[config.mk]
export PLATFORM = asap7
export DESIGN_NAME = tx_serial_fifo
export DESIGN_NICKNAME = d
export VERILOG_FILES = /design/src/rtl/uart_pkg.sv /design/src/rtl/tx_fifo.sv /design/src/rtl/tx_serial_fifo.sv
export SDC_FILE = /design/constraint.sdc
export NUM_CORES = 1
export LEC_CHECK = 0
export BUFFER_PORTS_ARGS = -buffer_cell BUFx2_ASAP7_75t_R
export CORE_MARGIN = 0.75
export CORE_UTILIZATION = 25
export CORNER = WC
export CTS_CLUSTER_DIAMETER = 30
export DETAILED_ROUTE_END_ITERATION = 16
export HOLD_SLACK_MARGIN = 10.0
export SLEW_MARGIN = 20
export SYNTH_ARGS = -nofsm -noshare
export SYNTH_HDL_FRONTEND = slang
export SYNTH_SLANG_ARGS = --single-unit
[constraint.sdc]
# times in ps, capacitances in fF
create_clock -name clk -period 900 [get_ports clk]
set_input_delay 45 -clock clk [delete_from_list [all_inputs] [get_ports clk]]
set_output_delay 45 -clock clk [all_outputs]
set_load 2 [all_outputs]
[src/rtl/uart_pkg.sv]
// Shared UART constants: baud divisors, 8N1 frame shape and the transmitter FSM encoding.
package uart_pkg;

    localparam int CLK_50MHZ      = 50_000_000;
    localparam int CLK_DIV_115200 = 434;
    localparam int CLK_DIV_9600   = 5208;
    localparam int FRAME_BITS     = 10;
    localparam int DATA_BITS      = 8;
    localparam int BAUD_CNT_W     = 13;

    typedef enum logic [1:0] {
        ST_IDLE  = 2'd0,
        ST_START = 2'd1,
        ST_DATA  = 2'd2,
        ST_STOP  = 2'd3
    } tx_state_e;

endpackage

[src/rtl/tx_fifo.sv]
// Single-clock show-ahead FIFO; head is on rdata combinationally, pointers move one edge after wr/rd.
// Writes while full are dropped; reads while empty are ignored (full is judged before a same-cycle pop).
module tx_fifo #(
    parameter int DEPTH = 16,
    parameter int WIDTH = 8
) (
    input  logic             clk,
    input  logic             rst,
    input  logic             wr,
    input  logic [WIDTH-1:0] wdata,
    input  logic             rd,
    output logic [WIDTH-1:0] rdata,
    output logic             full,
    output logic             empty
);
    localparam int AW = $clog2(DEPTH);
    localparam logic [AW:0] FULL_CNT = (AW+1)'(DEPTH);

    logic [WIDTH-1:0] mem_q [DEPTH];
    logic [AW-1:0]    wr_ptr_q, wr_ptr_d, rd_ptr_q, rd_ptr_d;
    logic [AW:0]      count_q, count_d;
    logic             do_wr, do_rd;

    assign full  = (count_q == FULL_CNT);
    assign empty = (count_q == '0);
    assign rdata = mem_q[rd_ptr_q];
    assign do_wr = wr & ~full;
    assign do_rd = rd & ~empty;

    always_comb begin
        wr_ptr_d = wr_ptr_q;
        rd_ptr_d = rd_ptr_q;
        count_d  = count_q;
        if (do_wr) wr_ptr_d = wr_ptr_q + 1'b1;
        if (do_rd) rd_ptr_d = rd_ptr_q + 1'b1;
        unique case ({do_wr, do_rd})
            2'b10:   count_d = count_q + 1'b1;
            2'b01:   count_d = count_q - 1'b1;
            default: count_d = count_q;
        endcase
    end

    always_ff @(posedge clk) begin
        if (rst) begin
            wr_ptr_q <= '0;
            rd_ptr_q <= '0;
            count_q  <= '0;
        end else begin
            wr_ptr_q <= wr_ptr_d;
            rd_ptr_q <= rd_ptr_d;
            count_q  <= count_d;
        end
    end

    always_ff @(posedge clk) begin
        if (do_wr) mem_q[wr_ptr_q] <= wdata;
    end

endmodule

[src/rtl/tx_serial_fifo.sv]
// 8N1 UART transmitter fed by a byte FIFO; line falls two edges after a write into an idle block.
// No backpressure beyond tx_full: a write while full is dropped and flagged on tx_overflow.
module tx_serial_fifo
    import uart_pkg::*;
#(
    parameter int CLK_DIV    = CLK_DIV_115200,
    parameter int FIFO_DEPTH = 16
) (
    input  logic       clk,
    input  logic       rst,
    input  logic [7:0] tx_data,
    input  logic       tx_wr,
    output logic       tx_full,
    output logic       tx_empty,
    output logic       tx_busy,
    output logic       tx_overflow,
    output logic       tx
);
    localparam logic [BAUD_CNT_W-1:0] DIV_LAST = BAUD_CNT_W'(CLK_DIV - 1);

    tx_state_e             state_q, state_d;
    logic [BAUD_CNT_W-1:0] baud_q, baud_d;
    logic [2:0]            bit_q, bit_d;
    logic [7:0]            shift_q, shift_d;
    logic                  tx_q, tx_d;
    logic                  fifo_rd, bit_end;
    logic [7:0]            fifo_rdata;

    tx_fifo #(.DEPTH(FIFO_DEPTH), .WIDTH(8)) u_fifo (
        .clk   (clk),
        .rst   (rst),
        .wr    (tx_wr),
        .wdata (tx_data),
        .rd    (fifo_rd),
        .rdata (fifo_rdata),
        .full  (tx_full),
        .empty (tx_empty)
    );

    assign bit_end     = (baud_q == DIV_LAST);
    assign tx_busy     = (state_q != ST_IDLE);
    assign tx_overflow = tx_wr & tx_full;
    assign tx          = tx_q;

    always_comb begin
        state_d = state_q;
        baud_d  = baud_q;
        bit_d   = bit_q;
        shift_d = shift_q;
        fifo_rd = 1'b0;
        // Line is registered from the current state, so it trails the FSM by one cycle.
        unique case (state_q)
            ST_START: tx_d = 1'b0;
            ST_DATA:  tx_d = shift_q[0];
            default:  tx_d = 1'b1;
        endcase
        if (state_q != ST_IDLE) baud_d = bit_end ? '0 : baud_q + 1'b1;
        unique case (state_q)
            ST_IDLE: begin
                if (!tx_empty) begin
                    fifo_rd = 1'b1;
                    shift_d = fifo_rdata;
                    baud_d  = '0;
                    state_d = ST_START;
                end
            end
            ST_START: begin
                if (bit_end) begin
                    bit_d   = '0;
                    state_d = ST_DATA;
                end
            end
            ST_DATA: begin
                if (bit_end) begin
                    shift_d = {1'b0, shift_q[7:1]};
                    bit_d   = bit_q + 3'd1;
                    if (bit_q == 3'd7) state_d = ST_STOP;
                end
            end
            ST_STOP: begin
                if (bit_end) begin
                    if (!tx_empty) begin
                        fifo_rd = 1'b1;
                        shift_d = fifo_rdata;
                        state_d = ST_START;
                    end else begin
                        state_d = ST_IDLE;
                    end
                end
            end
            default: state_d = ST_IDLE;
        endcase
    end

    always_ff @(posedge clk) begin
        if (rst) begin
            state_q <= ST_IDLE;
            baud_q  <= '0;
            bit_q   <= '0;
            shift_q <= '0;
            tx_q    <= 1'b1;
        end else begin
            state_q <= state_d;
            baud_q  <= baud_d;
            bit_q   <= bit_d;
            shift_q <= shift_d;
            tx_q    <= tx_d;
        end
    end

endmodule

### After elaboration in Yosys (flattened, before gate mapping)

Memories as Yosys holds them, arrays and structs flattened. A register that Yosys moved wholly into a read port is not among the register bits.
Index checks and enable logic that the tools add are counted.

| operators by class | value |
|---|---|
| $add $sub $neg | 6 |
| bitwise logic cells | 5 |
| muxes and demuxes | 27 |
| reduce and logical (&&, ||, !) cells | 9 |
| equality and inequality tests | 13 |

Operator list:

| operator | count |
|---|---|
| $mux 13 | 4 |
| $mux 8 | 3 |
| $pmux 8 s3 | 1 |
| $add 13x1->13 const B | 1 |
| $eq 13x9->1 const B | 1 |
| $mux 2 | 5 |
| $ne 2x2->1 const B | 5 |
| $pmux 5 s2 | 1 |
| $add 4x1->4 const B | 2 |
| $mux 4 | 2 |
| $pmux 2 s4 | 1 |
| $eq 2x2->1 const B | 3 |
| $mux 3 | 2 |
| $pmux 3 s2 | 1 |
| $reduce_and 3->1 | 2 |
| $reduce_bool 2->1 | 3 |
| $add 5x1->5 const B | 1 |
| $eq 5x5->1 const B | 1 |
| $logic_not 5->1 | 1 |
| $mux 1 | 5 |
| $reduce_and 5->1 | 1 |
| $sub 5x1->5 const B | 1 |
| $eq 2x1->1 const B | 2 |
| $pmux 1 s2 | 2 |
| other kinds (6) | 9 |

| word-level totals | value |
|---|---|
| input bits | 11 |
| output and inout bits | 5 |
| register bits after elaboration | 40 |
| memories kept | 1 |
| RAM bits | 128 |
| word-level logic and storage cells | 69 |

Memories:

| name | depth | bits a word | rd ports | clocked after Yosys merged registers in | write ports | RTL line | RTL |
|---|---|---|---|---|---|---|---|
| u_fifo.mem_q | 16 | 8 | 1 | 1 | 1 | tx_fifo.sv:19 | `logic [WIDTH-1:0] mem_q [DEPTH];` |

### Longest topological paths before layout

Gate-level depths: netlist of the first run.

| depth | value |
|---|---|
| word-level depth | 7 |
| gate-level depth with buffers | 11 |

### Modules after synthesis

From an unflattened synthesis of the first run, not the netlist that was laid out.

| unflattened totals | value |
|---|---|
| cell total of the unflattened synthesis | 982 |
| area total of the unflattened synthesis | 124.717 µm² |

Modules (own cells, without submodules):

| module | area an instance (µm²) | sequential area each (µm²) | instances | cells each |
|---|---|---|---|---|
| tx_fifo | 101.929 | 42.282 | 1 | 805 |
| tx_serial_fifo | 22.789 | 7.873 | 1 | 177 |

### Worst setup path after synthesis of the first run

No wires, ideal clock.

| timing path | value |
|---|---|
| path kind | register to register |
| from | register baud_q[2] |
| to | register u_fifo.count_q[4] |
| stages on the path, launching flop included | 11 |
| required time | 871.4 ps |
| buffers on the path | 0 |
| data arrival time | 549.7 ps |
| path slack | 321.7 ps |
| library setup time | 28.6 ps |
| clock period less this slack | 578.3 ps |
| path through | DFFHQNx1 AND2x2 AND5x1 AO31x2 AND3x1 AND2x2 FAx1 AND5x1 NAND3x1 AND4x1 AO21x1 |

| between the ends | value |
|---|---|
| cells in the longest elaborated chain, start to end | 6 |
| elaborated cells on any way between the ends | 8 |
| those cells by class | eq/ne (3); mux (3); bitwise (1); reduce/logical (1) |

Ends and longest elaborated chain:

| what | RTL line | RTL |
|---|---|---|
| start, declared | tx_serial_fifo.sv:22 | `logic [BAUD_CNT_W-1:0] baud_q, baud_d;` |
| start signal, assigned | tx_serial_fifo.sv:104 | `baud_q <= baud_d;` |
| $eq 13x9->1 * | tx_serial_fifo.sv:40 | `assign bit_end = (baud_q == DIV_LAST);` |
| $mux 1 * | tx_serial_fifo.sv:81 | `if (bit_end) begin` |
| $pmux 1 s2 * | tx_serial_fifo.sv:58 | `unique case (state_q)` |
| $and 1x1->1 * | tx_fifo.sv:28 | `assign do_rd = rd & ~empty;` |
| $eq 2x1->1 or $eq 2x2->1 (tied branches) | tx_fifo.sv:36 | `unique case ({do_wr, do_rd})` |
| $pmux 5 s2 or $reduce_bool 2->1 (tied branches) | -- |  |
| end signal, assigned | tx_fifo.sv:51 | `count_q <= count_d;` |
| end, declared | tx_fifo.sv:21 | `logic [AW:0] count_q, count_d;` |

Mark *: on every way between the ends. The rest lies on a longest branch, timed or not.
A chain may end at the register's enable or synchronous reset.

### Final worst setup path of the first run

| timing path | value |
|---|---|
| from | register state_q[0] |
| to | register u_fifo.count_q[4] |

| between the ends | value |
|---|---|
| cells in the longest elaborated chain, start to end | 5 |
| elaborated cells on any way between the ends | 8 |
| those cells by class | eq/ne (3); mux (2); bitwise (1); reduce/logical (2) |

Ends and longest elaborated chain:

| what | RTL line | RTL |
|---|---|---|
| start, declared | tx_serial_fifo.sv:21 | `tx_state_e state_q, state_d;` |
| start signal, assigned | tx_serial_fifo.sv:103 | `state_q <= state_d;` |
| $eq 2x2->1 or $logic_not 2->1 (tied branches) | tx_serial_fifo.sv:58 |  |
| $pmux 1 s2 * | tx_serial_fifo.sv:58 |  |
| $and 1x1->1 * | tx_fifo.sv:28 |  |
| $eq 2x1->1 or $eq 2x2->1 (tied branches) | tx_fifo.sv:36 |  |
| $pmux 5 s2 or $reduce_bool 2->1 (tied branches) | -- |  |

Marked as above.

==> out/qor.csv, run 1 <==
metric;value;unit
p_sw;0.206;mW
internal_power;0.483;mW
synthCells;957;
ys_seq_elements;172;
cp_slowest_cell;DFFHQNx1;
place_ws;244;ps
finalCriticalPeriod;663;ps
drv_slew;0;
io_pins;16;
initial_core_util;25.3;%
ys_top_cells_by_area;DFFHQNx1 42%, AO21x1 9.9%, NOR2x1 9.0%, NAND2x1 7.7%, BUFx2 4.6%;
routed-wl-m3;1100;um
post-route-cell-area;130;um^2
mostFrequentLayoutCells;171 x DFFHQNx1, 135 x AO21x1, 123 x NOR2x1, 105 x NAND2x1, 85 x INVx1;
synth-main-ff-cell;DFFHQNx1;
crit_chain;AND2x2, INVx1, NAND2x1, AND3x1, AND2x2, FAx1, AND5x1, NAND3x1, AND4x1, AO21x1;
p_seq_share;39.9;%
drive_above_1_share;22.4;%
numCtsBuffers;17;
ys_types;35;
place_area;119;um^2
cts.htree.levels;4;
leakage;1600;nW
path_common_cell;AND2x2;
die-height;23.3;um
grt_util_m2;13.6;%
hold_violations;0;
die-area;544;um^2
drc;0;
routed-wl-m4;144;um
setup_viol;0;
slew-limit-headroom;24.3;%
syn_avg_cell_area;0.124;um^2
wire_per_inst;2.10;um
slowest_delay;132;ps
synth.top_cell.area_share;42.1;%
grt_max_degree;51;
grt_pass1_vias;6914;
grt_use_total;5.32;%
fin_worst_skew;10.9;ps
critical_path_class;reg2reg;
comb_power_share;28.0;%
max_freq;1510;MHz
synthArstFlopShare;0;%
place_congestion;0.540;
layout.nets;949;
end_kind;register;
wirelength;2330;um
yosys_warnings;1;
rsz0062_at_grt;no;
final_common_cell;DFFHQNx1;
busiest_layer;M2;
cts_tree;done;
power_density;5310;mW/mm^2
ctsResizeCount;0;
maxCapViolCount;0;
grt_util_m3;10.1;%
ir_drop;3360;uV
drtIter0Drc;209;
antennaDiodeCount;0;
drt_first_pass_iters;4;
status;finished clean;
cts_max_path_buffers;2;
worstMarginPinSlew;242;ps
vias;7885;
hold_path_class;in2reg;
antenna_left;0;
synth_area;119;um^2
clk_pin_slew;20;ps
p_total;0.691;mW
place_hpwl;1570;um
p_sw_share;29.9;%
fin_crit_sh;73.7;%
cts-root-buf;BUFx8;
cp_max_fo;13;
synth_area_leader_cell;DFFHQNx1;
syn_nets;969;
cts_sinks;172;
io_buffers;15;
fin_tns_setup;0;ps
power_frac_clock;32.1;%
start_kind;register;
coreArea;471;um^2
overflow;0;
rows;80;
viasPerCell;7.10;
die_w;23.3;um
wl_m2;1060;um
cp.arrival;753;ps
fin_ws;237;ps
r2r_slack;237;ps
clk_latency;115;ps
m4_usage;1.28;%
hold_slack;13.5;ps
synth-seq-area-share;42.1;%
grt_pass1_wl;3650;um
syn2layout_area_growth;9.35;%
worstPathRequired;990;ps
-- per-stage QoR --
stage / std cells / util (%)
floorplan: 957 / -
global placement: 1056 / 25.3
detailed placement: 1056 / 25.3
global route: 1110 / 27.6
CTS: 1097 / 27.3
finish: 1110 / 27.6
-- worst paths after layout --
| path | from | endpoint | depth (start not counted) |
|---|---|---|---|
| max | state_q[0] | u_fifo.count_q[4] | 10 |
| min | rst | u_fifo.count_q[3] | 3 |
| max reg2reg | state_q[0] | u_fifo.count_q[4] | 10 |
| min reg2reg | shift_q[2] | shift_q[2] | 2 |
-- metal layers --
| layer | up-vias | share of wire, % |
|---|---|---|
| M3 | 295 | 47 |
| M7 | - | 0 |
| M1 | 3176 | - |
| M6 | 0 | 0 |
| M2 | 4384 | 45 |
| M4 | 30 | 6.2 |
| M5 | 0 | 1.2 |
-- cells in the mapped netlist (all sizes together), types with 15 or more instances --
cell type	instances
NOR2	125
NAND2	105
AND4	15
AND3	21
OR4	24
OA211	46
BUF	79
INV	87
OA21	36
AND2	24
OR3	18
DFFHQN	172
AO21	136
-- cell families after synthesis --
kind of cell | count (synthesis) | share of synthesized area (%)
AND/OR/NAND/NOR | 353 | 26.8
buffers and inverters | 166 | 8.13
flip-flops | 172 | 42.1
XOR/XNOR | 4 | 0.539
AO/OA/AOI/OAI | 261 | 22.2
adder cells (fa/ha/maj) | 1 | 0.171
-- area by class of cell --
type	count	area, um^2
repair buffers	40	3.65
flip-flops and latches	172	50.2
clock buffers	26	7.55
inverters	87	3.86
well taps	160	4.67
multi-input cells	619	59.3
clock inverters	6	1.06
fillers	1964	341
-- power by group through the flow --
stage	clock network [mW]	registers [mW]	logic, mW
2_1_floorplan	0	0.274	0.178
3_3_place_gp	0	0.281	0.188
3_5_place_dp	0	0.281	0.189
4_1_cts	0.224	0.276	0.190
5_1_grt	0.231	0.279	0.204
6_report	0.222	0.276	0.193
-- repair_timing --
item                                   CTS  global route
endpoints found under the hold margin  101             0
setup buffers                            0             0
hold buffers                             9             0
-- state kept, by name (all words and copies together), names as in the netlist, named ones only --
register / flops
u_fifo.count_q: 5
state_q: 2
u_fifo.wr_ptr_q: 4
baud_q: 13
shift_q: 8
u_fifo.mem_q: 128
tx: 1
bit_q: 3
u_fifo.rd_ptr_q: 4
-- critical path, delay by kind of cell, from the launching register on --
| kind | cells | cell delay (ps) |
|---|---|---|
| AND/OR/NAND/NOR | 7 | 376 |
| AO/OA/AOI/OAI | 1 | 25 |
| adder cells (fa/ha/maj) | 1 | 41 |
| flip-flops | 1 | 132 |
| buffers and inverters | 1 | 60 |
No activity file was read; power rests on OpenSTA's default activity.
==> run 2, diff against run 1 <==
--- a/config.mk
+++ b/config.mk
@@ -5,6 +5,7 @@
 export SDC_FILE = /design/constraint.sdc
 export NUM_CORES = 1
 export LEC_CHECK = 0
+export ABC_AREA = 1
 export BUFFER_PORTS_ARGS = -buffer_cell BUFx2_ASAP7_75t_R
 export CORE_MARGIN = 0.75
 export CORE_UTILIZATION = 25
==> constraint.sdc (replaced) <==
# times in ps, capacitances in fF
create_clock -name clk -period 591 [get_ports clk]
set_input_delay 29.55 -clock clk [delete_from_list [all_inputs] [get_ports clk]]
set_output_delay 29.55 -clock clk [all_outputs]
set_load 2 [all_outputs]
==> out/qor.csv, run 2 <==
metric;value;unit;change
ctsResizeCount;0;;unchanged
synth-seq-area-share;40.7;%;-1.5 points
hold_violations;0;;unchanged
leakage;1600;nW;+0.25%
numCtsBuffers;17;;unchanged
cp_max_fo;16;;+3
io_pins;16;;unchanged
final_common_cell;AO21x1;;
layout.nets;1013;;+6.7%
drt_first_pass_iters;4;;unchanged
drv_slew;0;;unchanged
grt_max_degree;40;;-22%
synth.top_cell.area_share;40.7;%;-1.5 points
r2r-start;u_fifo.count_q[0];;
place_hpwl;1560;um;-0.87%
grt_use_total;5.28;%;-0.033 points
wirelength;2370;um;+1.8%
cts_max_path_buffers;2;;unchanged
antenna_left;0;;unchanged
setup_viol;0;;unchanged
r2r_slack;38;ps;-199 ps
synth.most_common_cell;AO21x1;;
ys_types;31;;-11%
critical_path_class;reg2reg;;
worstMarginPinSlew;237;ps;-5.41 ps
cts-hold-fix-buffers;17;;+8
cts-root-buf;BUFx8;;
maxCapViolCount;0;;unchanged
largest_reg_flops;128;;unchanged
max_freq;1810;MHz;+20%
drive_above_1_share;22.2;%;-0.23 points
cp.arrival;643;ps;-111 ps
syn_avg_cell_area;0.123;um^2;-1.4%
hold_path_class;in2reg;;
synth-main-ff-cell;DFFHQNx1;;
postCtsSetupRepairBufs;0;;unchanged
initial_core_util;25.1;%;-0.17 points
coreArea;491;um^2;+4.3%
grt_pass1_vias;7273;;+5.2%
synthCells;1005;;+5.0%
ir_drop;2940;uV;-13%
place_congestion;0.532;;-1.6%
synthArstFlopShare;0;%;unchanged
viasPerCell;6.85;;-3.6%
io_buffers;15;;unchanged
start_kind;register;;
worstPathRequired;680;ps;-310 ps
r2r-end;u_fifo.mem_q[8][1];;
wire_per_inst;2.02;um;-4.1%
fin_worst_skew;12.2;ps;+1.25 ps
grt_pass1_wl;3750;um;+2.6%
largest-register;u_fifo.mem_q;;
power_density;8170;mW/mm^2;+54%
synthTopCellsByCount;190 x AO21x1, 172 x DFFHQNx1, 140 x NAND2x1, 104 x OA21x2, 100 x INVx1;;
hold_slack;7.62;ps;-5.92 ps
end_kind;register;;
ys_top_cells_by_area;DFFHQNx1 41%, AO21x1 13%, NAND2x1 9.9%, OA21x2 8.6%, NOR2x1 4.8%;;
cts_tree;done;;
drtIter0Drc;178;;-15%
mostFrequentLayoutCells;190 x AO21x1, 170 x DFFHQNx1, 140 x NAND2x1, 104 x OA21x2, 98 x INVx1;;
drc;0;;unchanged
synth_area;123;um^2;+3.6%
cts.htree.levels;4;;unchanged
rsz0062_at_grt;no;;
crit_end;u_fifo.mem_q[8][1];;
rows;82;;+2.5%
die_w;23.7;um;+1.7%
cts_sinks;172;;unchanged
reg2regPathDepth;7;;-3
ys_seq_elements;172;;unchanged
die-height;23.7;um;+1.7%
fin_util;27.3;%;-0.34 points
status;finished clean;;
syn2layout_area_growth;8.74;%;
syn_nets;1017;;+5.0%
startpoint;u_fifo.count_q[0];;
p_total;1.10;mW;+59%
yosys_warnings;1;;unchanged
finalCriticalPeriod;553;ps;-110 ps
overflow;0;;unchanged
synth_area_leader_cell;DFFHQNx1;;
clk_latency;119;ps;+4 ps
die-area;562;um^2;+3.3%
vias;8064;;+2.3%
antennaDiodeCount;0;;unchanged
clk_pin_slew;20;ps;about the same
top_regs;u_fifo.mem_q: 128 flops, baud_q: 13 flops, shift_q: 8 flops;;
fin_crit_sh;93.6;%;+20 points
slew-limit-headroom;26.0;%;+1.7 points
fin_tns_setup;0;ps;unchanged
## run 2: cell count changes after synthesis, moves of 30 or more
cell,before,now
AO21x1,135,190
AOI21x1,10,40
NAND2x1,105,140
NOR2x1,123,68
OA211x2,46,4
OA21x2,36,104
## run 2: final cells by class
cell class	instances	area [um^2]
multi-input combinational	655	62.4
timing repair buffer	52	3.98
inverter	103	4.58
tap	164	4.78
clock buffer	25	7.29
sequential	172	50.2
fill	2117	357
clock inverter	7	0.919
## run 2: how the worst min path moves through the flow
| stage | from | cells after the start | to | slack [ps] |
|---|---|---|---|---|
| 3_3_place_gp | u_fifo.rd_ptr_q[2] | 1 | u_fifo.rd_ptr_q[2] | 82 |
| 3_5_place_dp | u_fifo.rd_ptr_q[2] | 1 | u_fifo.rd_ptr_q[2] | 83 |
| 6_report | rst | 4 | baud_q[1] | 8 |
| 5_1_grt | tx_data[7] | 3 | u_fifo.mem_q[8][7] | 11 |
| 4_1_cts | rst | 4 | baud_q[1] | 10 |
| 2_1_floorplan | tx_data[0] | 1 | u_fifo.mem_q[8][0] | 47 |
## run 2: per-layer routing
layer	GRT usage [%]	wire [um]	share of wire (%)
M4	1.28	114	4.8
M2	12.4	1040	44
M5	1.26	37	1.6
M7	0	0	0
M6	0	0	0
M3	10.7	1180	50
## run 2: kinds of logic (layout without fill, tap and decap cells)
| logic type | Yosys count | in the layout | share of synthesized area [%] |
|---|---|---|---|
| compound gates | 369 | 369 | 29.6 |
| xor+xnor | 1 | 1 | 0.130 |
| fa+ha+maj | 1 | 1 | 0.165 |
| buf+inv | 178 | 187 | 8.76 |
| flops | 172 | 172 | 40.7 |
| simple gates | 284 | 284 | 20.7 |
## run 2: report_power, final
group | internal [mW] | switching, mW | leakage [nW]
combinational | 0.180 | 0.207 | 905
sequential | 0.350 | 0.0258 | 526
clock | 0.213 | 0.119 | 171
## run 2: worst max-delay path: stages (launching register included)
cell      delay (ps)
DFFHQNx1         108
NAND2x2           38
NOR2x2            31
AO21x2            69
OR3x1             72
OR3x1            120
NAND2x1           41
OA21x2            38
## run 2: stage by stage
| step | area (um^2) | cells | setup slack [ps] |
|---|---|---|---|
| detailed placement | 125 | 1129 | 37.2 |
| CTS | 134 | 1178 | 40.3 |
| global route | 134 | 1178 | 14.0 |
| global placement | 125 | 1129 | 43.0 |
| finish | 134 | 1178 | 37.5 |
| floorplan | 123 | 1005 | 28.7 |
==> run 3, diff against run 2 <==
==> constraint.sdc (replaced) <==
# times in ps, capacitances in fF
create_clock -name clk -period 591 [get_ports clk]
set_input_delay 118.2 -clock clk [delete_from_list [all_inputs] [get_ports clk]]
set_output_delay 118.2 -clock clk [all_outputs]
set_load 2 [all_outputs]
==> out/qor.csv, run 3 (synthesis results as in run 2) <==
metric;value;unit;change
postCtsSetupRepairBufs;0;;unchanged
ctsResizeCount;0;;unchanged
holdCritStartpoint;rst;;
drive_above_1_share;20.8;%;-1.4 points
r2r_slack;39;ps;about the same
finalCriticalPeriod;552;ps;-1.18 ps
place_congestion;0.543;;+2.1%
initial_core_util;25.1;%;unchanged
clk_latency;117;ps;-2 ps
leakage;1570;nW;-1.8%
status;finished clean;;
reg2regPathDepth;7;;unchanged
critical_path_class;reg2reg;;
layout.nets;994;;-1.9%
hold_path_class;in2reg;;
r2r-end;u_fifo.mem_q[9][1];;
ir_drop;2870;uV;-2.3%
numCtsBuffers;17;;unchanged
grt_pass1_vias;7142;;-1.8%
place_hpwl;1560;um;+0.22%
largest-register;u_fifo.mem_q;;
cts_max_path_buffers;2;;unchanged
worstHoldPathCells;2;;-2
p_sw;0.352;mW;+0.12%
drv_slew;0;;unchanged
grt_use_total;5.13;%;-0.15 points
cp.arrival;642;ps;about the same
cts-hold-fix-buffers;0;;-17
worstPathRequired;681;ps;about the same
coreArea;491;um^2;unchanged
p_sw_share;32.5;%;+0.47 points
cp_max_fo;16;;unchanged
wirelength;2330;um;-1.8%
die-area;562;um^2;unchanged
maxCapViolCount;0;;unchanged
fin_tns_setup;0;ps;unchanged
io_buffers;15;;unchanged
power_frac_clock;29.4;%;-0.9 points
hold_violations;0;;unchanged
drc;0;;unchanged
mostFrequentLayoutCells;190 x AO21x1, 170 x DFFHQNx1, 140 x NAND2x1, 104 x OA21x2, 97 x INVx1;;
slew-limit-headroom;25.0;%;-1.0 points
end_kind;register;;
cts_sinks;172;;unchanged
wire_per_inst;2.01;um;-0.20%
die-height;23.7;um;unchanged
syn2layout_area_growth;7.11;%;
antennaDiodeCount;0;;unchanged
worstMarginPinSlew;240;ps;+3.27 ps
viasPerCell;6.85;;+0.11%
internal_power;0.729;mW;-2.0%
grt_pass1_wl;3660;um;-2.2%
min_to;baud_q[12];;
power_density;8190;mW/mm^2;+0.19%
cts_tree;done;;
p_seq_share;34.9;%;+0.6 points
overflow;0;;unchanged
comb_power_share;35.7;%;+0.3 points
antenna_left;0;;unchanged
vias;7943;;-1.5%
hold_slack;49.0;ps;+41.4 ps
fin_crit_sh;93.4;%;-0.20 points
layout.filler_cells;2082;;-1.7%
drtIter0Drc;150;;-16%
r2r-start;u_fifo.count_q[0];;
die_w;23.7;um;unchanged
grt_max_degree;62;;+55%
cts.htree.levels;4;;unchanged
max_freq;1810;MHz;+0.21%
drt_first_pass_iters;4;;unchanged
final_common_cell;AO21x1;;
setup_viol;0;;unchanged
rows;82;;unchanged
cts-root-buf;BUFx8;;
io_pins;16;;unchanged
clk_pin_slew;20;ps;about the same
top_regs;u_fifo.mem_q: 128 flops, baud_q: 13 flops, shift_q: 8 flops;;
start_kind;register;;
largest_reg_flops;128;;unchanged
rsz0062_at_grt;no;;
fin_worst_skew;10.9;ps;-1.30 ps
-- run 3: worst max-delay path by stage --
stage / start / to / slack, ps / depth (start not counted)
global placement: u_fifo.count_q[0] / u_fifo.count_q[4] / 43 / 12
detailed placement: u_fifo.count_q[0] / u_fifo.count_q[4] / 38 / 12
CTS: u_fifo.count_q[0] / u_fifo.count_q[4] / 41 / 12
global route: u_fifo.count_q[0] / u_fifo.count_q[4] / 18 / 12
finish: u_fifo.count_q[0] / u_fifo.mem_q[9][1] / 39 / 7
floorplan: state_q[1] / u_fifo.count_q[4] / 29 / 12
-- run 3: per-stage QoR --
step / cells / setup WS, ps / total power [mW] / cell area (um^2) / util [%]
after floorplan: 1005 / 28.7 / 0.726 / 123 / -
after global placement: 1127 / 42.6 / 0.772 / 124 / 25.3
after detailed placement: 1127 / 38.3 / 0.773 / 124 / 25.3
after CTS: 1159 / 40.7 / 1.09 / 132 / 26.9
after global routing: 1159 / 17.6 / 1.12 / 132 / 26.9
final: 1159 / 38.7 / 1.08 / 132 / 26.9
-- run 3: per-layer routing --
layer / vias up / global-route usage [%] / routed length [um]
M7: - / 0 / 0
M6: 0 / 0 / 0
M5: 0 / 1.02 / 31
M4: 38 / 1.41 / 129
M3: 303 / 10.4 / 1140
M2: 4348 / 12.1 / 1030
M1: 3254 / - / -
-- run 3: worst max-delay path: stages (launching register included) --
cell and delay, ps:
DFFHQNx1 108, NAND2x2 38, NOR2x2 31, AO21x2 69, OR3x1 72, OR3x1 120, NAND2x1 40, OA21x2 38
-- run 3: power by group through the flow --
stage,clock [mW],combinational (mW),sequential (mW)
after floorplan,0,0.344,0.382
after global placement,0,0.386,0.385
after detailed placement,0,0.388,0.385
after CTS,0.322,0.389,0.378
after global routing,0.330,0.409,0.380
final,0.319,0.386,0.377
-- run 3: area by class of cell --
| class | instances | area (um^2) | share of cell area [%] |
|---|---|---|---|
| Multi-Input combinational cell | 655 | 62.4 | 47.2 |
| Sequential cell | 172 | 50.2 | 38.0 |
| Clock buffer | 24 | 6.85 | 5.19 |
| Tap cell | 164 | 4.78 | 3.62 |
| Inverter | 103 | 4.59 | 3.48 |
| Timing Repair Buffer | 33 | 2.49 | 1.89 |
| Clock inverter | 8 | 0.816 | 0.618 |
